## src/rtl/sih_pkg.sv

```systemverilog
// sih_pkg: state encodings, header field map and sizing helpers shared by the stream query dispatcher.
package sih_pkg;
  typedef enum logic [3:0] {
    S_HDR  = 4'b0001,
    S_INFO = 4'b0010,
    S_ASM  = 4'b0100,
    S_BLK  = 4'b1000
  } state_e;
  localparam int REF_LEN_LSB  = 0;
  localparam int REF_LEN_W    = 26;
  localparam int REF_ADDR_LSB = 32;
  localparam int REF_ADDR_W   = 26;
  localparam int NQB_LSB      = 64;
  localparam int NQB_W        = 16;
  localparam int QID_LSB      = 80;
  localparam int QID_W        = 16;
  localparam int THR_LSB      = 96;
  localparam int THR_W        = 32;
  function automatic int clog2(input int v);
    int r;
    r = 0;
    while ((1 << r) < v) r++;
    return r;
  endfunction
  function automatic int ceil_div(input int a, input int b);
    return (a + b - 1) / b;
  endfunction
endpackage

```

## src/rtl/query_block_assembler.sv

```systemverilog
// query_block_assembler: gathers BEATS stream beats into one 2*NUM_PES-bit block, beat 0 in the LSBs.
module query_block_assembler import sih_pkg::*; #(
  parameter int STREAM_W = 128,
  parameter int NUM_PES  = 64
) (
  input  logic                  clk,
  input  logic                  rst,
  input  logic                  clr_i,
  input  logic                  beat_i,
  input  logic [STREAM_W-1:0]   data_i,
  output logic [2*NUM_PES-1:0]  block_o,
  output logic                  done_o
);
  localparam int BW    = 2 * NUM_PES;
  localparam int BEATS = ceil_div(BW, STREAM_W);
  localparam int CW    = BEATS > 1 ? clog2(BEATS) : 1;
  logic [CW-1:0] cnt_q, cnt_d;
  logic          last;
  assign last   = cnt_q == CW'(BEATS - 1);
  assign done_o = beat_i & last;
  assign cnt_d  = clr_i || done_o ? '0 : beat_i ? cnt_q + 1'b1 : cnt_q;
  always_ff @(posedge clk) cnt_q <= rst ? '0 : cnt_d;
  // the last slice may be narrower than a beat; its excess beat bits are dropped
  for (genvar k = 0; k < BEATS; k++) begin : g_beat
    localparam int LSB = k * STREAM_W;
    localparam int W   = BW - LSB < STREAM_W ? BW - LSB : STREAM_W;
    logic [W-1:0] slice_q;
    always_ff @(posedge clk)
      if (rst) slice_q <= '0;
      else if (beat_i && cnt_q == CW'(k)) slice_q <= data_i[W-1:0];
    assign block_o[LSB +: W] = slice_q;
  end
endmodule

```

## src/rtl/stream_query_dispatcher.sv

```systemverilog
// stream_query_dispatcher: parses query headers and sequence blocks from one stream and routes each query to engine query_id % NUM_ENGINES.
// Define SIH_STATS_EN to build the stat_queries/stat_blocks counters; otherwise both read 0.
module stream_query_dispatcher import sih_pkg::*; #(
  parameter int STREAM_W    = 128,
  parameter int NUM_PES     = 64,
  parameter int NUM_ENGINES = 4
) (
  input  logic                    clk,
  input  logic                    rst,
  input  logic                    si_valid,
  input  logic [STREAM_W-1:0]     si_data,
  output logic                    si_rdy,
  output logic [REF_LEN_W-1:0]    ref_length_out,
  output logic [REF_ADDR_W-1:0]   ref_addr_out,
  output logic [NQB_W-1:0]        num_query_blocks_out,
  output logic [QID_W-1:0]        query_id_out,
  output logic [THR_W-1:0]        cell_score_threshold_out,
  output logic [NUM_ENGINES-1:0]  query_info_valid_out,
  input  logic [NUM_ENGINES-1:0]  query_info_rdy_in,
  output logic [2*NUM_PES-1:0]    query_seq_block_out,
  output logic [NUM_ENGINES-1:0]  query_seq_block_valid_out,
  input  logic [NUM_ENGINES-1:0]  query_seq_block_rdy_in,
  output logic                    busy,
  output logic [31:0]             stat_queries,
  output logic [31:0]             stat_blocks
);
  localparam int ENG_W = clog2(NUM_ENGINES);
  state_e                 state_q, state_d;
  logic [REF_LEN_W-1:0]   ref_len_q;
  logic [REF_ADDR_W-1:0]  ref_addr_q;
  logic [NQB_W-1:0]       nqb_q;
  logic [QID_W-1:0]       qid_q;
  logic [THR_W-1:0]       thr_q;
  logic [ENG_W-1:0]       dst_q;
  logic [15:0]            blk_cnt_q, blk_cnt_d;
  logic                   hdr_acc, beat_acc, info_hs, blk_hs, last_blk, asm_done;
  assign si_rdy   = ~rst & (state_q == S_HDR || state_q == S_ASM);
  assign hdr_acc  = si_valid & si_rdy & (state_q == S_HDR);
  assign beat_acc = si_valid & si_rdy & (state_q == S_ASM);
  assign info_hs  = state_q == S_INFO && query_info_rdy_in[dst_q];
  assign blk_hs   = state_q == S_BLK && query_seq_block_rdy_in[dst_q];
  assign last_blk = blk_cnt_q == nqb_q - 16'd1;
  always_ff @(posedge clk) state_q <= rst ? S_HDR : state_d;
  always_comb begin
    state_d = state_q;
    unique case (state_q)
      S_HDR:   state_d = hdr_acc ? S_INFO : S_HDR;
      S_INFO:  state_d = !info_hs ? S_INFO : nqb_q == '0 ? S_HDR : S_ASM;
      S_ASM:   state_d = asm_done ? S_BLK : S_ASM;
      S_BLK:   state_d = !blk_hs ? S_BLK : last_blk ? S_HDR : S_ASM;
      default: state_d = S_HDR;
    endcase
  end
  always_comb begin
    busy                      = state_q != S_HDR;
    query_info_valid_out      = state_q == S_INFO ? NUM_ENGINES'(1) << dst_q : '0;
    query_seq_block_valid_out = state_q == S_BLK ? NUM_ENGINES'(1) << dst_q : '0;
  end
  always_ff @(posedge clk)
    if (rst) begin
      ref_len_q  <= '0;
      ref_addr_q <= '0;
      nqb_q      <= '0;
      qid_q      <= '0;
      thr_q      <= '0;
      dst_q      <= '0;
    end else if (hdr_acc) begin
      ref_len_q  <= si_data[REF_LEN_LSB +: REF_LEN_W];
      ref_addr_q <= si_data[REF_ADDR_LSB +: REF_ADDR_W];
      nqb_q      <= si_data[NQB_LSB +: NQB_W];
      qid_q      <= si_data[QID_LSB +: QID_W];
      thr_q      <= si_data[THR_LSB +: THR_W];
      dst_q      <= si_data[QID_LSB +: ENG_W];
    end
  assign ref_length_out           = ref_len_q;
  assign ref_addr_out             = ref_addr_q;
  assign num_query_blocks_out     = nqb_q;
  assign query_id_out             = qid_q;
  assign cell_score_threshold_out = thr_q;
  assign blk_cnt_d = info_hs ? '0 : blk_hs ? blk_cnt_q + 16'd1 : blk_cnt_q;
  always_ff @(posedge clk) blk_cnt_q <= rst ? '0 : blk_cnt_d;
  query_block_assembler #(.STREAM_W(STREAM_W), .NUM_PES(NUM_PES)) u_asm (
    .clk     (clk),
    .rst     (rst),
    .clr_i   (info_hs),
    .beat_i  (beat_acc),
    .data_i  (si_data),
    .block_o (query_seq_block_out),
    .done_o  (asm_done)
  );
`ifdef SIH_STATS_EN
  logic [31:0] stat_queries_q, stat_blocks_q;
  logic        query_done;
  assign query_done = (info_hs && nqb_q == '0) || (blk_hs && last_blk);
  always_ff @(posedge clk)
    if (rst) begin
      stat_queries_q <= '0;
      stat_blocks_q  <= '0;
    end else begin
      if (query_done) stat_queries_q <= stat_queries_q + 32'd1;
      if (blk_hs) stat_blocks_q <= stat_blocks_q + 32'd1;
    end
  assign stat_queries = stat_queries_q;
  assign stat_blocks  = stat_blocks_q;
`else
  assign stat_queries = '0;
  assign stat_blocks  = '0;
`endif
endmodule

```

## config.mk

```make
export PLATFORM = ihp-sg13g2
export DESIGN_NAME = stream_query_dispatcher
export DESIGN_NICKNAME = d
export VERILOG_FILES = /design/src/rtl/sih_pkg.sv /design/src/rtl/query_block_assembler.sv /design/src/rtl/stream_query_dispatcher.sv
export SDC_FILE = /design/constraint.sdc
export NUM_CORES = 1
export LEC_CHECK = 0
export BUFFER_PORTS_ARGS = -buffer_cell sg13g2_buf_2
export CAP_MARGIN = 25
export CORE_MARGIN = 20
export CORE_UTILIZATION = 30
export CTS_BUF_LIST = sg13g2_buf_16
export CTS_CLUSTER_DIAMETER = 100
export CTS_CLUSTER_SIZE = 6
export DETAILED_ROUTE_END_ITERATION = 12
export SYNTH_ARGS = -nofsm -noshare
export SYNTH_HDL_FRONTEND = slang
export SYNTH_SLANG_ARGS = --single-unit
```

## constraint.sdc

```tcl
create_clock -name clk -period 1.7 [get_ports clk]
set_clock_uncertainty 0.05 [all_clocks]
set_input_delay 0.085 -clock clk [delete_from_list [all_inputs] [get_ports clk]]
set_output_delay 0.085 -clock clk [all_outputs]
set_load 0.05 [all_outputs]
```

After elaboration in Yosys (flattened, before gate mapping)
Index checks and enable logic that the tools add are counted.
Storage, ports and cells
  input bits: 139
  register bits after elaboration: 267
Operators by class
  magnitude comparators: 1
  bitwise gates (word level): 7
  reductions and logical operators: 8
  muxes and demuxes: 13
  $add $sub $neg: 3
  shift-type cells: 1
  eq/ne operators: 6
Operators by type and width (count)
  adder 16 x 1 -> 16 bit (second input constant): 1
  == test 16 bit: 1
  logical NOT 16 bit: 1
  two-way mux 4 bit: 4
  one-hot mux 4 bit (4 select lines): 1
  subtractor 16 x 1 -> 16 bit (second input constant): 1
  two-way mux 3 bit: 3
  AND 1 bit: 5
  binary-select mux 1 bit (select 2 bit): 2
  == test 4 x 1 -> 1 bit (second input constant): 1
  == test 4 x 2 -> 1 bit (second input constant): 1
  == test 4 x 3 -> 1 bit (second input constant): 1
  == test 4 bit (second input constant): 1
  != test 4 x 1 -> 1 bit (second input constant): 1
  OR reduction 2 bit: 2
  left shift 1 x 2 -> 4 bit (first input constant): 1
  logical AND 1 bit: 3
  < comparator 2 x 3 -> 1 bit (second input constant): 1
  logical OR 1 bit: 2
  two-way mux 1 bit: 2
  two-way mux 2 bit: 1
  inverter 1 bit: 2
  adder 1 bit (second input constant): 1

Depth between registers and ports, before layout
Gate-level depths: netlist (run 1).
  depth in word-level cells: 8
  gate-level depth with buffers: 10
  gate-level depth less buffers: 6

Modules after synthesis
Synthesis (run 1) repeated with hierarchy kept, for this count alone.
Unflattened totals
  cells, all modules: 1346
  area total of the unflattened synthesis: 24004.5 sq um
Modules (own cells, without submodules)
  stream_query_dispatcher: cells an instance 785, times used 1, area each 12298.0 sq um, seq. area each 6662.5 sq um
  query_block_assembler: cells an instance 561, times used 1, area each 11706.5 sq um, seq. area each 6319.6 sq um

Worst setup path after synthesis (run 1)
OpenSTA, ideal clock, no wires.
  path type: reg-to-reg
  start point: reg, netlist name query_id_out[0]
  end point: reg blk_cnt_q[10]
  buffers on the path: 3
  clock period less this slack: 1.503 ns
  required time: 1.529 ns
  slack: 0.197 ns
  setup time: 0.121 ns
  arrival time: 1.331 ns
  cell stages (with the launch flop): 10
  path through: dfrbpq_1 buf_8 mux4_1 and3_1 buf_4 and3_1 buf_2 nand4_1 xor2_1 nor2_1
RTL lines
  to (signal assigned): line stream_query_dispatcher.sv:81  | always_ff @(posedge clk) blk_cnt_q <= rst ? '0 : blk_cnt_d;
  to (decl): line stream_query_dispatcher.sv:35  | logic [15:0] blk_cnt_q, blk_cnt_d;

Final worst setup path (run 1)
  start point: reg state_q[2]
  end point: reg thr_q[4] (netlist: cell_score_threshold_out[4])
Between the ends
  longest elaborated chain between the ends: 5
RTL lines
  from (decl): line stream_query_dispatcher.sv:28  | state_e state_q, state_d;
  from (signal assigned): line stream_query_dispatcher.sv:43  | always_ff @(posedge clk) state_q <= rst ? S_HDR : state_d;
  == test 4 x 1 -> 1 bit or == test 4 x 3 -> 1 bit (tied branches): line stream_query_dispatcher.sv:37, stream_query_dispatcher.sv:38
  logical OR 1 bit: line stream_query_dispatcher.sv:37  | assign si_rdy = ~rst & (state_q == S_HDR || state_q == S_ASM);
  AND 1 bit: line stream_query_dispatcher.sv:37
  AND 1 bit: line stream_query_dispatcher.sv:38  | assign hdr_acc = si_valid & si_rdy & (state_q == S_HDR);
  AND 1 bit *: line stream_query_dispatcher.sv:38
  to (signal assigned): line stream_query_dispatcher.sv:72  | thr_q <= si_data[THR_LSB +: THR_W];
  to (decl): line stream_query_dispatcher.sv:33  | logic [THR_W-1:0] thr_q;
Mark *: on every way between the ends. The rest lies on a longest branch, timed or not.
A chain may end at the register's enable or synchronous reset.

==> results of run 1 <==
-- worst max path at each step --
stage                                       startpoint                                       end  slack [ps]  cells after the start
after global routing             state_q[2]$_SDFF_PP0_  cell_score_threshold_out[7]$_SDFFE_PP0P_           6                      7
after detailed placement                           rst            u_asm.block_o[72]$_SDFFE_PP0P_          60                      9
after CTS                        state_q[0]$_SDFF_PP1_            u_asm.block_o[72]$_SDFFE_PP0P_         110                      8
final                            state_q[2]$_SDFF_PP0_  cell_score_threshold_out[4]$_SDFFE_PP0P_         140                      8
after floorplan           query_id_out[0]$_SDFFE_PP0P_                blk_cnt_q[10]$_SDFFE_PP0P_         200                      9
after global placement                             rst            u_asm.block_o[72]$_SDFFE_PP0P_          70                      9
-- registers in the layout (all words and copies together), names as in the netlist --
signal,cells
ref_addr_out,26
state_q,4
cell_score_threshold_out,32
blk_cnt_q,16
u_asm.cnt_q,1
num_query_blocks_out,16
query_id_out,16
ref_length_out,26
u_asm.block_o,128
-- final cells by class --
class	count	share of cell area (%)
repair buffers	671	21.0
multi-input cells	902	23.5
clock inverters	2	0.0502
inverters	10	0.167
clock buffers	57	7.95
tie cells	329	7.34
flip-flops and latches	265	39.9
-- routing by layer --
layer	GRT usage [%]	routed length [um]	part of all wire [%]
Metal5	0	0	0
Metal4	0.144	1460	2.3
Metal3	12.9	27300	44
Metal2	20.5	34000	54
-- stage by stage --
step	total power [mW]	setup WS [ps]	std cells	utilization, %	hold WS (ps)
global route	17.5	5.89	2236	44.6	115
finish	17.1	136	2236	44.6	121
detailed placement	9.90	61.4	2049	38.2	215
floorplan	9.54	197	1675	-	141
global placement	9.88	67.2	2049	38.2	208
CTS	17.2	112	2236	44.6	86.7
-- cells in the final DEF, fill, tap and decap left out, types with 3 or more instances in the layout --
master         instances
nand2b_1              10
a22oi_1                4
nor2b_1               10
a21oi_1              244
and3_1                 7
nor2_1                32
dfrbpq_1             265
buf_4                  6
nand4_1                7
buf_1                137
mux2_1                 3
nor4_1                 3
xor2_1                12
nand2_1              497
nor4_2                 3
nor3_1                10
xnor2_1               20
tielo                 64
nand3_1                8
nand3b_1               5
o21ai_1                8
buf_16                57
buf_8                  3
buf_2                397
tiehi                265
inv_1                 11
dlygate4sd3_1        128
-- kinds of logic (layout without fill, tap and decap cells) --
logic type	count (synthesis)	count (layout)
AO/OA/AOI/OAI	260	260
XOR/XNOR	32	32
buffers and inverters	179	740
flip-flops	265	265
multiplexers	5	5
other	2	329
AND/OR/NAND/NOR	605	605
-- critical path, stage by stage (launching register included) --
cell      delay (ps)
dfrbpq_1         240
nor2_1           140
nand3b_1         200
nor2b_1          170
buf_8            130
buf_4            130
buf_1            170
nand2_1          110
a21oi_1           90
-- what timing repair did --
action	CTS	global route
hold endpoints to repair	244	0
hold buffers	128	0
endpoints found under the setup margin	0	5
gates resized for setup	0	1
-- power by group through the flow --
stage | Clock, mW | Combinational (mW) | Sequential (mW)
floorplan | 0 | 0.588 | 8.95
CTS | 7.13 | 1.33 | 8.69
global route | 7.38 | 1.45 | 8.70
finish | 7.05 | 1.35 | 8.69
global placement | 0 | 1.13 | 8.75
detailed placement | 0 | 1.14 | 8.75
==> results.yml, run 1 <==
pwr:
  clock_power_share_pct: 41.3
  switching_share_pct: 18.2
  p_int_mw: 14.0
  power_density_nw_per_um2: 525
  seq_power_share_pct: 50.9
  peakVddDrop_mv: 11.0
  p_switching_mw: 3.11
  combPwrFrac_pct: 7.9
  p_leak_nw: 2740
global_routing:
  grtUsageTotal_pct: 8.20
  grt_pass1_wl_mm: 92.1
  grt_pass1_vias: 12006
  grt_max_degree: 9
  overflow: 0
  antenna_found_initial: 0
layout:
  register_area_um2: 13000
  final_cell_area_um2: 32500
  multi_input_area_um2: 7660
  antenna_cells: 0
  area_growth_pct: 46.4
  fin_nets: 2372
  n_fill_cell: 4305
  drive_above_1_share_pct: 21.1
place:
  port_buffers: 392
  dp_hpwl_mm: 50.4
  routabilityCongestion: 0.607
  placed_area_um2: 27800
logic_synthesis:
  synthSimpleGateAreaFrac_pct: 21.1
  synth_ff_type: "dfrbpq_1"
  synth_compound_area_share_pct: 10.7
  yosysSeqAreaShare_pct: 58.4
  synthMostInstantiatedCell: "nand2_1"
  syn_avg_cell_area_um2: 16.5
  synth_comb_area_leader: "simple AND/OR/NAND/NOR gates"
  yosys_warnings: 1
  synth_top_area_cell: "dfrbpq_1"
  yosysTopAreaCellShare_pct: 58.4
  synth_common_cells: "497 x nand2_1, 265 x dfrbpq_1, 244 x a21oi_1, 104 x buf_1, 51 x buf_2"
  syn_area_um2: 22200
  synth_seq_cells: 265
  syn_inst: 1348
  synth_top_cells_by_area: "dfrbpq_1 58%, nand2_1 16%, a21oi_1 10%"
  yosysUniqueCellTypes: 37
  synth_mux_area_share_pct: 0.588
  synthXorXnorAreaFrac_pct: 2.09
timing:
  setup-tns-final_ps: 0
  fmax_mhz: 639
  post-route-min-period_ps: 1560
  slew_headroom_pct: 89.0
  finalMaxSlewViolations: 0
  tightestPinTransition_ps: 276
  rsz0062_at_grt: "false"
  drv_fanout: 0
  fin_crit_sh_pct: 92.0
  hold_viol_final: 0
  setup_viol: 0
route:
  routed_wl_mm: 62.7
  drt-initial-drc-count: 503
  dr.pass1.iters: 5
  vias_per_cell: 5.07
  drt-wirelength-per-cell_um: 28.1
  drc: 0
  vias: 11335
  ant_nets: 0
setup_path:
  critical_path.startpoint_type: "register"
  reg2reg_to: "cell_score_threshold_out[4]$_SDFFE_PP0P_"
  cp_max_fo: 8
  endpoint_kind: "register"
  cp.required_ps: 1790
  critPathKind: "reg2reg"
  r2r_cells: 8
  cp.arrival_ps: 1650
  r2r-start: "state_q[2]$_SDFF_PP0_"
  reg2reg_slack_ps: 140
clock_tree:
  postCtsSetupBuffers: 0
  cts_buffer_depth: 3
  clkSlewWorstSetupHoldPaths_ps: 20
  cts_buffers: 54
  cts-root-buf: "buf_16"
  clock-sinks: 265
  clk_latency_ps: 270
  cts_tree: "done"
  htreeDepth: 3
run:
  drv_cap: 0
hold_path:
  hold_class: "in2reg"
  hold_depth: 4
  min_to: "state_q[0]$_SDFF_PP1_"
  min-delay-start: "si_valid"
run_status:
  run_status: "complete, no violations"
floorplanning:
  tap_cells: 0
  io_pins: 457
  die_width_um: 312
  start_util_pct: 30.5
  core_um2: 72900
  dieArea_um2: 97400
  num_rows: 71
  die_h_um: 312
(Power assumes the default switching activity.)
==> run 2, diff against run 1 <==
ABC_AREA = 1   (was default)
==> run 2 against run 1 <==
Compared with the run above:
- critical path type unchanged
- global-route usage about the same
- the run now ends with negative setup slack unresolved
- final area up 2.7%
- highest routed layer is now Metal5
- clock-buffer cell count unchanged
==> results.yml, run 2 <==
clock_tree:
  cts_buffer_depth: 3
  htreeDepth: 3
  clk_latency_ps: 270
  clock-sinks: 265
  clkSlewWorstSetupHoldPaths_ps: 20
  cts_tree: "done"
  cts-root-buf: "buf_16"
  cts_buffers: 54
route:
  routed_wl_mm: 61.2
  vias: 11889
  drc: 0
  dr.pass1.iters: 4
  drt-wirelength-per-cell_um: 25.9
  vias_per_cell: 5.03
  ant_nets: 0
  drt-initial-drc-count: 560
timing:
  setup_viol: 4
  slew_headroom_pct: 92.6
  rsz0062_at_grt: "true"
  tightestPinTransition_ps: 184
  final.setup.worst_slack_ps: -39.2
  finalMaxSlewViolations: 0
  drv_fanout: 0
  setup-tns-final_ps: -98.4
  hold_viol_final: 0
  post-route-min-period_ps: 1740
  fin_crit_sh_pct: 102
  fmax_mhz: 575
logic_synthesis:
  yosys_warnings: 1
  yosysTopAreaCellShare_pct: 59.5
  yosysSeqAreaShare_pct: 59.5
  synth_common_cells: "290 x inv_1, 265 x dfrbpq_1, 248 x a21oi_1, 248 x o21ai_1, 148 x buf_1"
  syn_area_um2: 21800
  synthMostInstantiatedCell: "inv_1"
  syn_inst: 1384
  yosysUniqueCellTypes: 26
  synth_ff_type: "dfrbpq_1"
  syn_avg_cell_area_um2: 15.8
  synth_top_cells_by_area: "dfrbpq_1 59%, a21oi_1 10%, o21ai_1 10%"
  synth_top_area_cell: "dfrbpq_1"
  synth_seq_cells: 265
layout:
  antenna_cells: 0
  register_area_um2: 13000
  largest_reg_flops: 128
  n_fill_cell: 4115
  drive_above_1_share_pct: 23.7
  area_growth_pct: 53.0
  multi_input_area_um2: 6320
  final_cell_mix: "429 x buf_2, 307 x inv_1, 265 x tiehi"
  fin_nets: 2482
  final_common_cell: "buf_2"
place:
  port_buffers: 392
  dp_hpwl_mm: 48.4
  routabilityCongestion: 0.600
setup_path:
  reg2reg_slack_ps: -40
  cp.required_ps: 1790
  r2r-start: "num_query_blocks_out[0]$_SDFFE_PP0P_"
  critPathKind: "reg2reg"
  setup.worst_path.end: "state_q[0]$_SDFF_PP1_"
  crit_start: "num_query_blocks_out[0]$_SDFFE_PP0P_"
  cp_max_fo: 4
  cp.arrival_ps: 1830
  r2r_cells: 14
  critical_path.startpoint_type: "register"
  endpoint_kind: "register"
  reg2reg_to: "state_q[0]$_SDFF_PP1_"
  cp_cell_sequence: "nor2_2, nand4_1, nor3_2, nand4_1, buf_2, nor3_2, nand3_1, nor2_2, nand2b_2, nand2_2, nand2_2, nand2_2, nand3_1, o21ai_1"
  slowest_stage: "dfrbpq_2"
  max_stage_delay_ps: 180
  crit_top_cell: "nand2_2"
pwr:
  power_mw: 17.7
  peakVddDrop_mv: 11.7
  power_density_nw_per_um2: 530
  p_leak_nw: 2620
global_routing:
  grtUsageTotal_pct: 8.18
  grt_max_degree: 9
  grt_pass1_vias: 12148
  antenna_found_initial: 0
  overflow: 0
  grt_pass1_wl_mm: 91.0
floorplanning:
  die_h_um: 310
  die_width_um: 310
  dieArea_um2: 95900
  tap_cells: 0
  io_pins: 457
  core_um2: 71300
  start_util_pct: 30.6
  num_rows: 70
run:
  drv_cap: 0
run_status:
  failed_checks: "negative setup slack"
  run_status: "complete, but fails checks"
hold_path:
  hold_class: "in2reg"
## run 2: changes by cell type in the layout (fill, tap and decap cells not counted), moves of 9 or more
cell,change
buf_2,+32
buf_4,+11
inv_1,+296
nand2_1,-453
nand2_2,+11
nor3_2,+11
o21ai_1,+240
xnor2_1,-9
xor2_1,-11
## run 2: stage by stage
stage          worst slack, ps  hold WS (ps)  utilization [%]  cells  cell area (um^2)
3_5_place_dp             -69.2           211             39.6   2137             28200
5_1_grt                   -213          29.1             46.9   2364             33400
4_1_cts                  -24.8          24.4             46.4   2348             33100
6_report                 -39.2          52.7             46.9   2364             33400
3_3_place_gp              25.2           209             39.6   2135             28200
2_1_floorplan            -60.3           135                -   1711             24200
## run 2: worst min-delay path by stage
stage	to	cells past startpoint	slack, ps	startpoint
6_report	blk_cnt_q[14]$_SDFFE_PP0P_	4	50	rst
5_1_grt	u_asm.cnt_q$_SDFFE_PP0P_	3	30	si_valid
4_1_cts	blk_cnt_q[14]$_SDFFE_PP0P_	4	20	rst
3_5_place_dp	cell_score_threshold_out[19]$_SDFFE_PP0P_	3	210	si_data[115]
3_3_place_gp	cell_score_threshold_out[23]$_SDFFE_PP0P_	3	210	si_data[119]
2_1_floorplan	cell_score_threshold_out[0]$_SDFFE_PP0P_	2	130	si_data[96]
## run 2: cells by family after synthesis
| kind of cell | after synthesis | share of synthesized area (%) |
|---|---|---|
| other | 2 | 0.0665 |
| XOR/XNOR | 12 | 0.798 |
| flip-flops | 265 | 59.5 |
| buffers and inverters | 438 | 12.2 |
| AO/OA/AOI/OAI | 502 | 21.0 |
| AND/OR/NAND/NOR | 165 | 6.54 |
## run 2: report_power, final
part	switching [mW]	internal (mW)	total, mW
logic	1.15	0.615	1.76
registers	0.103	8.73	8.84
clock network	2.20	4.90	7.11
total	3.45	14.3	17.7
## run 2: repair_timing
action | CTS | global route
setup buffers | 6 | 16
resized for setup | 5 | 48
hold buffers | 128 | 0
pin swaps | 1 | 18
setup endpoints to repair | 8 | 68
hold endpoints to repair | 242 | 0
## run 2: cell type report
cell class	count	area share, %
Inverter	290	4.75
Clock inverter	20	0.342
Sequential cell	265	38.9
Timing Repair Buffer	724	22.2
Multi-Input combinational cell	679	18.9
Tie cell	329	7.15
Clock buffer	57	7.74
## run 2: per-layer routing
layer,GRT usage (%),vias up,routed length (um)
Metal1,-,6222,-
Metal2,21.2,5393,34300
Metal3,12.1,272,24700
Metal4,0.422,2,2170
Metal5,0,-,49
## run 2: worst max-delay path, delay by kind of cell, from the launching register on
kind / cells / cell delay [ps]
buffers and inverters: 1 / 120
AO/OA/AOI/OAI: 1 / 110
flip-flops: 1 / 180
AND/OR/NAND/NOR: 12 / 1150
==> run 3, diff against run 2 <==
PLACE_DENSITY_LB_ADDON = 0.12   (was default)
==> run 3 against run 2 <==
Compared with the run above:
- the flow still finishes with violations (negative setup slack)
- cell count is 0.17% lower
- via count is 3.7% lower
- final area is 0.23% higher
- hold slack better by 24 ps
- critical path depth stayed put
- utilization is 0.11 points higher
- sequential share of layout area is 0.089 points lower
- combinational power hardly changed
- non-clock buffer count is 6 higher
- worst setup slack better by 8.8 ps
- flip-flop and latch count stayed put
- clock power is 0.7% lower
==> results.yml, run 3 (same netlist as run 2, synthesis figures left out) <==
run_status:
  run_status: "complete, but fails checks"
  failed_checks: "negative setup slack"
clock_tree:
  cts_tree: "done"
  clock-sinks: 265
  clk_latency_ps: 280
  cts_buffer_depth: 3
  htreeDepth: 3
  cts-root-buf: "buf_16"
  clkSlewWorstSetupHoldPaths_ps: 20
  cts_buffers: 54
timing:
  final.setup.worst_slack_ps: -30.4
  finalMaxSlewViolations: 0
  setup_viol: 2
  slew_headroom_pct: 92.6
  hold_viol_final: 0
  post-route-min-period_ps: 1730
  fin_crit_sh_pct: 102
  drv_fanout: 0
  fmax_mhz: 578
  tightestPinTransition_ps: 186
  rsz0062_at_grt: "true"
  hold_ws_ps: 77.0
setup_path:
  cp_max_fo: 3
  cp.arrival_ps: 1830
  critPathKind: "reg2reg"
  cp.required_ps: 1800
  endpoint_kind: "register"
  critical_path.startpoint_type: "register"
global_routing:
  grtUsageTotal_pct: 8.04
  grt_pass1_wl_mm: 89.5
  overflow: 0
  grt_pass1_vias: 12156
  antenna_found_initial: 0
  grt_max_degree: 9
layout:
  fin_nets: 2488
  drive_above_1_share_pct: 23.4
  largest_reg_flops: 128
  final_common_cell: "buf_2"
  antenna_cells: 0
  utilization_pct: 47.0
  area_growth_pct: 53.4
  final_cell_mix: "421 x buf_2, 298 x inv_1, 265 x tiehi"
  n_fill_cell: 4292
pwr:
  p_leak_nw: 2580
  power_density_nw_per_um2: 527
  peakVddDrop_mv: 16.5
route:
  routed_wl_mm: 59.9
  route.metal4.wl_um: 848
  vias: 11446
  wl_metal2_mm: 33.7
  drt-initial-drc-count: 440
  dr.pass1.iters: 4
  ant_nets: 0
  metal3_length_mm: 25.3
  drt-wirelength-per-cell_um: 25.4
  vias_per_cell: 4.85
  top_layer: "Metal4"
  drc: 0
floorplanning:
  num_rows: 70
  die_h_um: 310
  core_um2: 71300
  start_util_pct: 30.6
  die_width_um: 310
  tap_cells: 0
  io_pins: 457
  dieArea_um2: 95900
hold_path:
  hold_class: "in2reg"
place:
  routabilityCongestion: 0.591
  dp_hpwl_mm: 48.6
  port_buffers: 392
run:
  drv_cap: 0
-- run 3: repair_timing --
item / CTS / global route
gates resized for setup: 3 / 23
pin swaps: 5 / 9
endpoints found under the hold margin: 245 / 0
hold buffers: 129 / 0
setup buffers: 2 / 13
endpoints found under the setup margin: 7 / 26
-- run 3: stage by stage --
step / area (um^2) / total power, mW / TNS (ps) / worst slack (ps) / instances
floorplan: 24200 / 9.87 / -117 / -60.3 / 1711
global placement: 28500 / 10.4 / 0 / 21.5 / 2148
detailed placement: 28500 / 10.4 / -460 / -81.8 / 2149
CTS: 33300 / 17.7 / 0 / 0.829 / 2347
global route: 33500 / 18.2 / -759 / -192 / 2360
finish: 33500 / 17.6 / -50.0 / -30.4 / 2360
-- run 3: worst max-delay path: stages (launching register included) --
cell and delay [ps]:
dfrbpq_2 180, nor2_2 60, nand4_1 90, buf_2 110, nor3_2 100, nand4_1 180, buf_1 110, nor3_2 90
nand3_1 160, nand2_1 80, xnor2_1 90, nor2b_2 110, nand3_1 90, nand2_1 60, a21oi_2 50
-- run 3: per-layer routing --
layer	vias up	global-route usage, %
Metal1	6224	-
Metal5	-	0
Metal3	124	12.4
Metal2	5098	20.6
Metal4	0	0.0396
-- run 3: area by class of cell --
cell class / instances / area, um^2 / share of cell area, %
clock buffer: 57 / 2590 / 7.72
clock inverter: 10 / 59.9 / 0.179
inverter: 290 / 1580 / 4.72
multi-input combinational: 679 / 6290 / 18.8
sequential: 265 / 13000 / 38.8
tie: 329 / 2390 / 7.13
timing repair buffer: 730 / 7580 / 22.7
-- run 3: worst paths after layout --
| check | from | to | slack, ps | depth (start not counted) |
|---|---|---|---|---|
| hold reg to reg | u_asm.block_o[77]$_SDFFE_PP0P_ | u_asm.block_o[77]$_SDFFE_PP0P_ | 230 | 2 |
| setup reg to reg | num_query_blocks_out[0]$_SDFFE_PP0P_ | state_q[2]$_SDFF_PP0_ | -30 | 14 |
| hold / removal | si_valid | state_q[0]$_SDFF_PP1_ | 80 | 4 |
| setup / recovery | num_query_blocks_out[0]$_SDFFE_PP0P_ | state_q[2]$_SDFF_PP0_ | -30 | 14 |
-- run 3: power breakdown --
part           switching [mW]  internal [mW]  total, mW
clock network            2.17           4.88       7.06
registers               0.104           8.73       8.84
logic                    1.12          0.613       1.74
total                    3.40           14.2       17.6
